===== config.mk =====
export PLATFORM = ihp-sg13g2
export DESIGN_NAME = ram_dump_streamer_flat
export DESIGN_NICKNAME = d
export VERILOG_FILES = /design/src/rtl/ram_dump_streamer_if.sv /design/src/rtl/ram_dump_streamer.sv /design/src/flat_wrapper.sv
export SDC_FILE = /design/constraint.sdc
export NUM_CORES = 1
export LEC_CHECK = 0
export BUFFER_PORTS_ARGS = -buffer_cell sg13g2_buf_2
export CAP_MARGIN = 0
export CELL_PAD_IN_SITES_DETAIL_PLACEMENT = 1
export CELL_PAD_IN_SITES_GLOBAL_PLACEMENT = 1
export CORE_MARGIN = 20
export CORE_UTILIZATION = 49
export DETAILED_ROUTE_END_ITERATION = 10
export GPL_TIMING_DRIVEN = 1
export PLACE_DENSITY_LB_ADDON = 0.1
export SYNTH_ARGS = -nofsm -noshare
export SYNTH_HDL_FRONTEND = slang
export SYNTH_SLANG_ARGS = --single-unit

===== constraint.sdc =====
create_clock -name clk_i -period 2.13 [get_ports clk_i]
set_input_delay 0.3195 -clock clk_i [delete_from_list [all_inputs] [get_ports clk_i]]
set_output_delay 0.3195 -clock clk_i [all_outputs]
set_load 0.02 [all_outputs]

===== src/rtl/ram_dump_streamer_if.sv =====
// rtl/ram_dump_streamer_if.sv - RAM read port and dump stream bundle for ram_dump_streamer
//
// Purpose: groups the synchronous RAM read port and the valid/ready word
// stream into one bundle.
//
// Signals:
//   ram_addr  [ADDR_WIDTH] streamer -> RAM    read address
//   ram_rd                 streamer -> RAM    read strobe; data one cycle later
//   ram_rdata [16]         RAM -> streamer    read data
//   out_valid              streamer -> sink   stream word valid
//   out_ready              sink -> streamer   sink accepts word
//   out_data  [16]         streamer -> sink   streamed RAM word
//   out_addr  [ADDR_WIDTH] streamer -> sink   RAM address of out_data
//   out_last               streamer -> sink   final word of the dump
//
// Modports: master = streamer side, slave = RAM/sink side.

interface ram_dump_streamer_if #(
  parameter int unsigned ADDR_WIDTH = 15
);
  logic [ADDR_WIDTH-1:0] ram_addr;
  logic                  ram_rd;
  logic [15:0]           ram_rdata;
  logic                  out_valid;
  logic                  out_ready;
  logic [15:0]           out_data;
  logic [ADDR_WIDTH-1:0] out_addr;
  logic                  out_last;

  modport master (
    output ram_addr,
    output ram_rd,
    input  ram_rdata,
    output out_valid,
    input  out_ready,
    output out_data,
    output out_addr,
    output out_last
  );

  modport slave (
    input  ram_addr,
    input  ram_rd,
    output ram_rdata,
    input  out_valid,
    output out_ready,
    input  out_data,
    input  out_addr,
    input  out_last
  );
endinterface


===== src/rtl/ram_dump_streamer.sv =====
// rtl/ram_dump_streamer.sv - streams a RAM window over valid/ready once the computer halts
//
// Purpose: when ended_i is seen high in IDLE, walks DUMP_LEN words starting
// at BASE_ADDR (wrapping modulo 2^ADDR_WIDTH). It does one synchronous RAM
// read per word and presents each word with its address on a valid/ready
// stream. After the last word it parks in DONE until reset.
//
// Ports:
//   clk_i    in   system clock, rising edge
//   reset_i  in   asynchronous active-low reset
//   ended_i  in   computer halt flag, level-sensed start trigger
//   busy_o   out  dump in progress
//   done_o   out  dump complete, sticky until reset
//   dump_if  master modport: RAM read port and output word stream

module ram_dump_streamer #(
  parameter int unsigned BASE_ADDR  = 0,
  parameter int unsigned DUMP_LEN   = 32,
  parameter int unsigned ADDR_WIDTH = 15
) (
  input  logic                clk_i,
  input  logic                reset_i,
  input  logic                ended_i,
  output logic                busy_o,
  output logic                done_o,
  ram_dump_streamer_if.master dump_if
);

  // One extra bit so a full 2^ADDR_WIDTH word dump can be counted.
  localparam int unsigned           CNT_W    = ADDR_WIDTH + 1;
  localparam logic [ADDR_WIDTH-1:0] BASE     = ADDR_WIDTH'(BASE_ADDR);
  localparam logic [CNT_W-1:0]      LAST_IDX = CNT_W'(DUMP_LEN - 1);
  localparam bit                    EMPTY    = (DUMP_LEN == 0);

  typedef enum logic [2:0] {
    S_IDLE,
    S_ISSUE,
    S_WAIT,
    S_VALID,
    S_DONE
  } state_e;

  state_e                state_q, state_d;
  logic [ADDR_WIDTH-1:0] ptr_q, ptr_d;
  logic [CNT_W-1:0]      cnt_q, cnt_d;
  logic [ADDR_WIDTH-1:0] ram_addr_q, ram_addr_d;
  logic                  ram_rd_q, ram_rd_d;
  logic                  out_valid_q, out_valid_d;
  logic [15:0]           out_data_q, out_data_d;
  logic [ADDR_WIDTH-1:0] out_addr_q, out_addr_d;
  logic                  out_last_q, out_last_d;
  logic                  busy_q, busy_d;
  logic                  done_q, done_d;

  // All outputs are registered. The next-state logic sets each output for
  // the state being entered, so every output lines up with state_q.
  always_comb begin
    state_d     = state_q;
    ptr_d       = ptr_q;
    cnt_d       = cnt_q;
    ram_addr_d  = ram_addr_q;
    ram_rd_d    = 1'b0;
    out_valid_d = out_valid_q;
    out_data_d  = out_data_q;
    out_addr_d  = out_addr_q;
    out_last_d  = out_last_q;
    busy_d      = busy_q;
    done_d      = done_q;

    case (state_q)
      S_IDLE: begin
        if (ended_i) begin
          if (EMPTY) begin
            state_d = S_DONE;
            done_d  = 1'b1;
          end else begin
            state_d    = S_ISSUE;
            ram_rd_d   = 1'b1;
            ram_addr_d = ptr_q;
            busy_d     = 1'b1;
          end
        end
      end

      S_ISSUE: begin
        state_d = S_WAIT;
      end

      // The read issued in ISSUE returns during this cycle.
      S_WAIT: begin
        out_data_d  = dump_if.ram_rdata;
        out_addr_d  = ptr_q;
        out_last_d  = (cnt_q == LAST_IDX);
        out_valid_d = 1'b1;
        state_d     = S_VALID;
      end

      S_VALID: begin
        if (dump_if.out_ready) begin
          out_valid_d = 1'b0;
          if (out_last_q) begin
            out_last_d = 1'b0;
            busy_d     = 1'b0;
            done_d     = 1'b1;
            state_d    = S_DONE;
          end else begin
            // Natural wrap at the top of the address space.
            ptr_d      = ptr_q + ADDR_WIDTH'(1);
            cnt_d      = cnt_q + CNT_W'(1);
            ram_addr_d = ptr_q + ADDR_WIDTH'(1);
            ram_rd_d   = 1'b1;
            state_d    = S_ISSUE;
          end
        end
      end

      // Terminal until reset; ended_i is ignored.
      S_DONE: begin
      end

      default: begin
        state_d = S_IDLE;
      end
    endcase
  end

  always_ff @(posedge clk_i or negedge reset_i) begin
    if (!reset_i) begin
      state_q     <= S_IDLE;
      ptr_q       <= BASE;
      cnt_q       <= '0;
      ram_addr_q  <= '0;
      ram_rd_q    <= 1'b0;
      out_valid_q <= 1'b0;
      out_data_q  <= '0;
      out_addr_q  <= '0;
      out_last_q  <= 1'b0;
      busy_q      <= 1'b0;
      done_q      <= 1'b0;
    end else begin
      state_q     <= state_d;
      ptr_q       <= ptr_d;
      cnt_q       <= cnt_d;
      ram_addr_q  <= ram_addr_d;
      ram_rd_q    <= ram_rd_d;
      out_valid_q <= out_valid_d;
      out_data_q  <= out_data_d;
      out_addr_q  <= out_addr_d;
      out_last_q  <= out_last_d;
      busy_q      <= busy_d;
      done_q      <= done_d;
    end
  end

  assign dump_if.ram_addr  = ram_addr_q;
  assign dump_if.ram_rd    = ram_rd_q;
  assign dump_if.out_valid = out_valid_q;
  assign dump_if.out_data  = out_data_q;
  assign dump_if.out_addr  = out_addr_q;
  assign dump_if.out_last  = out_last_q;
  assign busy_o            = busy_q;
  assign done_o            = done_q;

endmodule


===== src/flat_wrapper.sv =====
// flat-port wrapper written by rule: the top's interface ports become plain ports
module ram_dump_streamer_flat 
#(
  parameter int unsigned BASE_ADDR  = 0,
  parameter int unsigned DUMP_LEN   = 32,
  parameter int unsigned ADDR_WIDTH = 15
)
  (clk_i, reset_i, ended_i, busy_o, done_o, dump_if_ram_addr, dump_if_ram_rd, dump_if_ram_rdata, dump_if_out_valid, dump_if_out_ready, dump_if_out_data, dump_if_out_addr, dump_if_out_last);
  ram_dump_streamer_if #(.ADDR_WIDTH(ADDR_WIDTH)) dump_if_i ();
  input  logic clk_i;
  input  logic reset_i;
  input  logic ended_i;
  output logic busy_o;
  output logic done_o;
  output wire logic [$bits(dump_if_i.ram_addr)-1:0] dump_if_ram_addr;
  output wire logic [$bits(dump_if_i.ram_rd)-1:0] dump_if_ram_rd;
  input wire logic [$bits(dump_if_i.ram_rdata)-1:0] dump_if_ram_rdata;
  output wire logic [$bits(dump_if_i.out_valid)-1:0] dump_if_out_valid;
  input wire logic [$bits(dump_if_i.out_ready)-1:0] dump_if_out_ready;
  output wire logic [$bits(dump_if_i.out_data)-1:0] dump_if_out_data;
  output wire logic [$bits(dump_if_i.out_addr)-1:0] dump_if_out_addr;
  output wire logic [$bits(dump_if_i.out_last)-1:0] dump_if_out_last;
  assign dump_if_ram_addr = dump_if_i.ram_addr;
  assign dump_if_ram_rd = dump_if_i.ram_rd;
  assign dump_if_i.ram_rdata = dump_if_ram_rdata;
  assign dump_if_out_valid = dump_if_i.out_valid;
  assign dump_if_i.out_ready = dump_if_out_ready;
  assign dump_if_out_data = dump_if_i.out_data;
  assign dump_if_out_addr = dump_if_i.out_addr;
  assign dump_if_out_last = dump_if_i.out_last;
  ram_dump_streamer #(.BASE_ADDR(BASE_ADDR), .DUMP_LEN(DUMP_LEN), .ADDR_WIDTH(ADDR_WIDTH)) u_core (.clk_i(clk_i), .reset_i(reset_i), .ended_i(ended_i), .busy_o(busy_o), .done_o(done_o), .dump_if(dump_if_i));
endmodule

==> After elaboration in Yosys (flattened, before gate mapping) <==
Index checks and enable logic that the tools add are counted.
{ "totals": {"reg_bits": 85, "inputBits": 20, "out_inout_bits": 51, "word_cells": 52} }
{ "classes": {"addsub": 2, "n_eq_ne": 9, "mux": 19, "bitwise": 2, "reduce_logical": 9} }
{ "ops": {"columns": ["cell", "count"], "rows": [
  ["$mux 15", 3],
  ["$pmux 15 s2", 1],
  ["$add 16x1->16 const B", 1],
  ["$eq 16x5->1 const B", 1],
  ["$add 15x1->15 const B", 1],
  ["$pmux 3 s5", 1],
  ["$mux 3", 3],
  ["$reduce_and 3->1", 3],
  ["$pmux 1 s2", 4],
  ["$reduce_and 4->1", 2],
  ["$mux 1", 7],
  ["$eq 3x2->1 const B", 2],
  ["$ne 2x2->1 const B", 3],
  ["$reduce_bool 2->1", 2],
  ["$eq 3x1->1 const B", 1],
  ["$eq 3x3->1 const B", 1],
  ["$logic_not 3->1", 1],
  ["$ne 2x1->1 const B", 1],
  ["$not 1->1", 2],
  ["$reduce_and 2->1", 1]
]} }

==> Logic depth before layout (Yosys ltp) <==
Gate-level depths: netlist of the first run.
{ "logic_depth": {"ltp_word": 4, "mapped_depth": 7, "ltp_nobuf": 5} }

==> Worst setup path before layout of the first run <==
OpenSTA, ideal clock, no wires.
{ "synth_path": {"path_type": "reg-to-reg", "startpoint": "register u_core.ptr_q[1]", "endpoint": "register u_core.ram_addr_q[14] (netlist: u_core.dump_if.ram_addr[14])", "setup_time_ps": 128, "arrival_time_ps": 1116, "t_required_ps": 2002, "setup_slack_ps": 886, "path_stages_with_launch": 6, "n_path_buf": 0, "synth_period_minus_slack_ps": 1244, "path_cell_list": "dfrbpq_1 -> nand4_1 -> nor4_1 -> nand3_1 -> xor2_1 -> o21ai_1"} }
{ "synth_via": {"elab_chain_len": 4} }
{ "synth_lines": {"columns": ["element", "line", "rtl"], "rows": [
  ["start, declared", "ram_dump_streamer.sv:44", "logic [ADDR_WIDTH-1:0] ptr_q, ptr_d;"],
  ["start signal, assigned", "ram_dump_streamer.sv:142", "ptr_q <= ptr_d;"],
  ["$add 15x1->15", "ram_dump_streamer.sv:110", "ram_addr_d = ptr_q + ADDR_WIDTH'(1);"],
  ["$mux 15", "ram_dump_streamer.sv:101", "if (out_last_q) begin"],
  ["$mux 15", "ram_dump_streamer.sv:99", "if (dump_if.out_ready) begin"],
  ["$pmux 15 s2", "ram_dump_streamer.sv:70", "case (state_q)"],
  ["end signal, assigned", "ram_dump_streamer.sv:144", "ram_addr_q <= ram_addr_d;"],
  ["end, declared", "ram_dump_streamer.sv:46", "logic [ADDR_WIDTH-1:0] ram_addr_q, ram_addr_d;"]
]} }
No other way between the ends. The select of a mux whose other input is x is not followed.
A chain may end at the register's enable or synchronous reset.

==> Worst setup path in the final report of the first run <==
{ "layout_path": {"startpoint": "register u_core.state_q[1]", "endpoint": "register u_core.ram_addr_q[13] (netlist: u_core.dump_if.ram_addr[13])"} }
{ "layout_via": {"elab_chain_len": 3, "elab_cells_between_ends": 8, "classes_between": "eq/ne (4); mux (1); reduce/logical (3)"} }
{ "layout_lines": {"columns": ["element", "line", "rtl"], "rows": [
  ["start, declared", "ram_dump_streamer.sv:43", "state_e state_q, state_d;"],
  ["start signal, assigned", "ram_dump_streamer.sv:141", "state_q <= state_d;"],
  ["$eq 3x2->1 / $logic_not 3->1 (equally long branches)", "ram_dump_streamer.sv:70", null],
  ["$ne 2x2->1 (no line) / $reduce_bool 2->1 (equally long branches)", null, null],
  ["$reduce_and 4->1 (no line)", null, null]
]} }
Several ways; a longest one is shown, not always the timed one.

==> results of run 1 <==
[stage by stage]
stage	utilization (%)	setup WS [ps]	power [W]	instance area, um2	hold WS (ps)
detailed placement	57.9	524	0.00418	7310	274
floorplan	-	886	0.00373	6570	260
global route	61.4	339	0.00535	7760	141
CTS	61.4	469	0.00518	7760	159
global placement	57.9	602	0.00415	7310	273
finish	61.4	506	0.00513	7760	173
[cells by family (layout without fill, tap and decap cells)]
logic type | count (synthesis) | count (layout) | share of synthesized area, %
AOI/OAI and AO/OA | 24 | 24 | 3.39
muxes | 31 | 31 | 8.56
and+or+nand+nor | 93 | 93 | 12.6
buffers and inverters | 18 | 130 | 1.90
DFF | 85 | 85 | 63.3
xor gates and xnor gates | 46 | 46 | 10.2
[area by class of cell]
cell class / instances / share of cell area [%]
sequential: 85 / 53.7
timing repair buffer: 95 / 10.6
clock inverter: 11 / 0.772
inverter: 7 / 0.491
clock buffer: 17 / 5.05
multi-input combinational: 194 / 29.4
[worst max path at each step]
stage | from | to | slack, ps | cells past startpoint
6_report | u_core.state_q[1]$_DFFE_PN0P_ | u_core.dump_if.ram_addr[13]$_DFFE_PN0P_ | 510 | 8
2_1_floorplan | u_core.ptr_q[1]$_DFFE_PN0P_ | u_core.dump_if.ram_addr[14]$_DFFE_PN0P_ | 890 | 5
5_1_grt | u_core.state_q[0]$_DFFE_PN0P_ | u_core.dump_if.ram_addr[13]$_DFFE_PN0P_ | 340 | 8
3_5_place_dp | u_core.state_q[2]$_DFFE_PN0P_ | u_core.dump_if.ram_addr[8]$_DFFE_PN0P_ | 520 | 7
4_1_cts | u_core.state_q[2]$_DFFE_PN0P_ | u_core.dump_if.ram_addr[13]$_DFFE_PN0P_ | 470 | 8
3_3_place_gp | u_core.state_q[0]$_DFFE_PN0P_ | u_core.dump_if.ram_addr[14]$_DFFE_PN0P_ | 600 | 6
[cells in the final DEF, fill, tap and decap left out, types with 16 or more instances in the layout]
master    count
nand2_1      32
dfrbpq_1     85
xnor2_1      29
buf_8        16
mux2_1       31
xor2_1       17
inv_1        18
buf_2        72
o21ai_1      20
buf_1        23
[power by group through the flow]
stage / clock network [W] / registers, W / logic (W)
after floorplan: 0 / 0.00314 / 0.000586
after global placement: 0 / 0.00301 / 0.00113
after detailed placement: 0 / 0.00303 / 0.00115
after CTS: 0.00101 / 0.00300 / 0.00117
after global routing: 0.00107 / 0.00304 / 0.00125
final: 0.000991 / 0.00300 / 0.00114
[routing by layer]
layer,vias up,track usage [%]
Metal5,-,0
Metal3,9,10.5
Metal2,1113,16.4
Metal1,1297,-
Metal4,0,0
[sequential cells by signal, summed over array words and instances, names as in the netlist]
register	flops
u_core.dump_if.out_valid	1
u_core.busy_o	1
u_core.dump_if.ram_addr	15
u_core.dump_if.out_last	1
u_core.dump_if.ram_rd	1
u_core.dump_if.out_data	16
u_core.state_q	3
u_core.dump_if.out_addr	15
u_core.done_o	1
u_core.cnt_q	16
u_core.ptr_q	15
[critical path: stages (launching register included)]
cell and delay (ps):
dfrbpq_1 240, nand3b_1 200, buf_1 200, nor2_1 240
a21oi_1 160, buf_1 170, buf_1 170, nand2_1 80
o21ai_1 50
==> run_results.csv, run 1 <==
group,metric,value,unit
status,status,"complete, but fails checks",
status,violations,"fanout limit",
detailed_routing,vias_per_cell,5.91,
sta,fanout_violations,1,
clocking,cts_buffers,17,
detailed_routing,first_pass_iters,4,
min_path,hold_path_class,"primary input to flop",
placement,portBuffers,70,
clocking,cts_max_level,4,
critical_path,crit_type,"flop to flop",
finish,multi_input_area,0.00228,mm2
finish,nets,420,
detailed_routing,antenna_left,0,
finish,fillers,745,
synth,synth.most_common_cell,"dfrbpq_1",
power,p_seq_share,58.5,%
critical_path,ff2ff_path_depth,8,
placement,place_inst,381,
synth,synth-main-ff-cell,"dfrbpq_1",
critical_path,ff2ff_setup_slack,510,ps
grt,antenna_found_initial,0,
clocking,cts.clk_slew.worst_paths,30,ps
synth,synthCells,297,
min_path,hold_path_depth,2,
grt,grt_pass1_vias,2664,
synth,synth.area.top_cells,"dfrbpq_1 (63%), mux2_1 (8.6%), xnor2_1 (6.4%), xor2_1 (3.8%), nand2_1 (3.5%)",
grt,grt_pass1_wl,17600,um
sta,relSlewSlack,82.8,%
clocking,cts-root-buf,"buf_4",
synth,synth_nets,317,
synth,syn_avg_cell_area,22.1,um2
finish,drive_gt1_share,22.5,%
die,nWellTaps,0,
sta,skew,4.00,ps
die,core,0.0126,mm2
finish,regArea,0.00416,mm2
detailed_routing,via_count,2419,
detailed_routing,wl_metal2,6130,um
power,comb_power_share,22.2,%
sta,fin_crit,1620,ps
placement,place.gp.congestion,0.485,
detailed_routing,drt-total-wl,11100,um
synth,synth_area,0.00657,mm2
die,io_pins,71,
detailed_routing,wl_metal3,4980,um
sta,rsz0062_at_grt,"false",
power,cellInternalPower,0.00391,W
synth,ys_types,26,
grt,overflow,0,
critical_path,cp-start-kind,"flop",
finish,syn_to_final_growth,18.0,%
min_path,min_to,"u_core.dump_if.out_data[7]$_DFFE_PN0P_",
finish,antennaDiodeCount,0,
sta,setup_viol,0,
power,ir_worst_vdd,5.43,mV
die,dieArea,0.0243,mm2
grt,grt_usage,6.53,%
clocking,cts_hold_buf,0,
sta,tightest_slew,431,ps
critical_path,cp.arrival,1840,ps
synth,synth_top_area_share,63.3,%
synth,ys_top_cells_by_count,"dfrbpq_1 (85), nand2_1 (32), mux2_1 (31)",
detailed_routing,topRoutingLayerUsed,"Metal4",
critical_path,cp_max_fo,8,
critical_path,rr_startpoint,"u_core.state_q[1]$_DFFE_PN0P_",
power,leakage,317,nW
sta,setup_tns,0,ps
sta,hold_viol_final,0,
clocking,cts_tree,"done",
power,clkPwrFrac,19.3,%
clocking,cts_resized,0,
detailed_routing,drt_iter0_markers,80,
die,die_width,156,um
clocking,postCtsSetupBuffers,0,
synth,synth-seq-cells,85,
placement,detailed_place_hpwl,8540,um
detailed_routing,drc,0,
detailed_routing,route.metal4.wl,30,um
synth,synth_top_area_cell,"dfrbpq_1",
finish,final_cell_count_no_fill,409,
power,power.switching,0.00122,W
critical_path,end_kind,"flop",
critical_path,r2r-end,"u_core.dump_if.ram_addr[13]$_DFFE_PN0P_",
power,power_density,661,mW/mm2
clocking,clk_latency,340,ps
grt,grt_max_degree,17,
critical_path,required,2340,ps
sta,max_freq,616,MHz
sta,fin_crit_sh,76.2,%
synth,seq_area_frac_synth,63.3,%
clocking,cts_sinks,85,
synth,yosysWarningCount,1,
die,initial_core_util,52.1,%
die,die_h,156,um
clocking,clk_path_buf_depth,2,
die,rows,29,
power,switching_share,23.8,%
detailed_routing,wire_per_inst,27.2,um
job,cap_viol_max_count,0,
sta,drv_slew,0,
min_path,holdCritStartpoint,"dump_if_ram_rdata[7]",
Power figures use the tool's default switching activity.
==> inputs of run 2 (changes only) <==
--- a/config.mk
+++ b/config.mk
@@ -10,7 +10,7 @@
 export CELL_PAD_IN_SITES_DETAIL_PLACEMENT = 1
 export CELL_PAD_IN_SITES_GLOBAL_PLACEMENT = 1
 export CORE_MARGIN = 20
-export CORE_UTILIZATION = 49
+export CORE_UTILIZATION = 46
 export DETAILED_ROUTE_END_ITERATION = 10
 export GPL_TIMING_DRIVEN = 1
 export PLACE_DENSITY_LB_ADDON = 0.1
==> constraint.sdc (replaced) <==
create_clock -name clk_i -period 1.58 [get_ports clk_i]
set_input_delay 0.237 -clock clk_i [delete_from_list [all_inputs] [get_ports clk_i]]
set_output_delay 0.237 -clock clk_i [all_outputs]
set_load 0.02 [all_outputs]
==> run 2 against run 1 <==
Compared with the run above:
- the run still ends with fanout limit unresolved
- combinational power rose by 43%
- first-iteration DRC count rose by 15%
- cell area rose by 1.9%
- worst setup slack got worse by 360 ps
- die area rose by 4.8%
- highest routed layer unchanged
==> run_results.csv, run 2 (synthesized netlist as in run 1, its figures left out) <==
group,metric,value,unit
die,io_pins,71,
status,status,"complete, but fails checks",
sta,hold_slack,95.4,ps
detailed_routing,via_count,2477,
die,die_width,160,um
detailed_routing,drt-total-wl,11600,um
critical_path,cp_max_fo,8,
finish,nets,437,
detailed_routing,vias_per_cell,5.81,
placement,detailed_place_hpwl,9020,um
grt,grt_usage,6.35,%
sta,drv_slew,0,
critical_path,end_kind,"flop",
grt,grt_max_degree,17,
die,die_h,160,um
clocking,cts.clk_slew.worst_paths,30,ps
placement,place.gp.congestion,0.549,
grt,grt_pass1_wl,18300,um
clocking,clk_latency,330,ps
clocking,cts_sinks,85,
min_path,hold_path_depth,2,
critical_path,cp-start-kind,"flop",
finish,antennaDiodeCount,0,
clocking,cts-root-buf,"buf_4",
power,leakage,359,nW
power,power_density,884,mW/mm2
detailed_routing,drc,0,
sta,max_freq,695,MHz
detailed_routing,wire_per_inst,27.3,um
sta,setup_viol,0,
clocking,postCtsSetupBuffers,0,
sta,setup_tns,0,ps
min_path,holdCritStartpoint,"dump_if_ram_rdata[3]",
clocking,clk_path_buf_depth,2,
finish,drive_gt1_share,22.5,%
critical_path,rr_startpoint,"u_core.state_q[0]$_DFFE_PN0P_",
finish,final_cell_mix,"dfrbpq_1 (85), buf_2 (75), buf_1 (36)",
grt,grt_pass1_vias,2753,
placement,portBuffers,70,
critical_path,crit_type,"flop to flop",
status,violations,"fanout limit",
sta,relSlewSlack,89.2,%
sta,tightest_slew,271,ps
critical_path,cp.arrival,1650,ps
clocking,cts_resized,0,
die,dieArea,0.0255,mm2
die,core,0.0135,mm2
min_path,hold_path_class,"primary input to flop",
sta,rsz0062_at_grt,"false",
critical_path,ff2ff_setup_slack,140,ps
detailed_routing,drt_iter0_markers,92,
critical_path,required,1790,ps
clocking,cts_hold_buf,0,
grt,overflow,0,
sta,fin_crit,1440,ps
detailed_routing,first_pass_iters,4,
die,rows,30,
detailed_routing,antenna_left,0,
critical_path,ff2ff_path_depth,5,
min_path,min_to,"u_core.dump_if.out_data[3]$_DFFE_PN0P_",
clocking,cts_max_level,4,
clocking,cts_tree,"done",
sta,fin_crit_sh,91.0,%
critical_path,r2r-end,"u_core.ptr_q[10]$_DFFE_PN0P_",
power,ir_worst_vdd,12.9,mV
grt,antenna_found_initial,0,
sta,skew,4.57,ps
sta,fanout_violations,1,
die,nWellTaps,0,
finish,final_common_cell,"dfrbpq_1",
die,initial_core_util,48.7,%
job,cap_viol_max_count,0,
sta,hold_viol_final,0,
clocking,cts_buffers,17,
finish,syn_to_final_growth,20.2,%
## run 2: changes by cell type in the layout (fill, tap and decap cells not counted)
cell	delta
buf_1	+13
buf_2	+3
buf_8	+1
## run 2: layout make-up
class	count	area, um2
Clock buffer	17	392
Clock inverter	11	59.9
Fill cell	833	5600
Inverter	7	38.1
Multi-Input combinational cell	194	2280
Sequential cell	85	4160
Timing Repair Buffer	112	965
## run 2: critical path: stages, from the launching register on
cell      delay (ps)
dfrbpq_1         240
nand3b_1         260
or2_1            230
nor3_2           260
nand4_1          200
xnor2_1          120
## run 2: routing by layer
metal	vias to the layer above	GRT usage, %	wire length (um)
Metal4	0	0	49
Metal2	1139	16.4	6650
Metal1	1325	-	-
Metal3	13	9.77	4940
Metal5	-	0	0
## run 2: worst max path at each step
stage                                             start                                      end
after global routing      u_core.state_q[1]$_DFFE_PN0P_             u_core.ptr_q[14]$_DFFE_PN0P_
after CTS                 u_core.state_q[0]$_DFFE_PN0P_             u_core.ptr_q[14]$_DFFE_PN0P_
final                     u_core.state_q[0]$_DFFE_PN0P_             u_core.ptr_q[10]$_DFFE_PN0P_
after floorplan             u_core.ptr_q[1]$_DFFE_PN0P_  u_core.dump_if.ram_addr[14]$_DFFE_PN0P_
after global placement    u_core.state_q[2]$_DFFE_PN0P_  u_core.dump_if.ram_addr[14]$_DFFE_PN0P_
after detailed placement  u_core.state_q[1]$_DFFE_PN0P_             u_core.ptr_q[10]$_DFFE_PN0P_
## run 2: metrics by stage
stage	setup slack, ps	util (%)	area [um2]	std cells	power, W
detailed placement	142	55.2	7450	398	0.00572
CTS	138	58.5	7900	426	0.00707
finish	141	58.5	7900	426	0.00699
global route	21.0	58.5	7900	426	0.00730
global placement	198	55.2	7450	398	0.00567
floorplan	336	-	6570	297	0.00503
## run 2: where the power goes
| part | switching [W] | internal, W |
|---|---|---|
| Combinational | 0.000852 | 0.000780 |
| Sequential | 0.000262 | 0.00376 |
| Clock | 0.000551 | 0.000784 |
| Total | 0.00167 | 0.00532 |
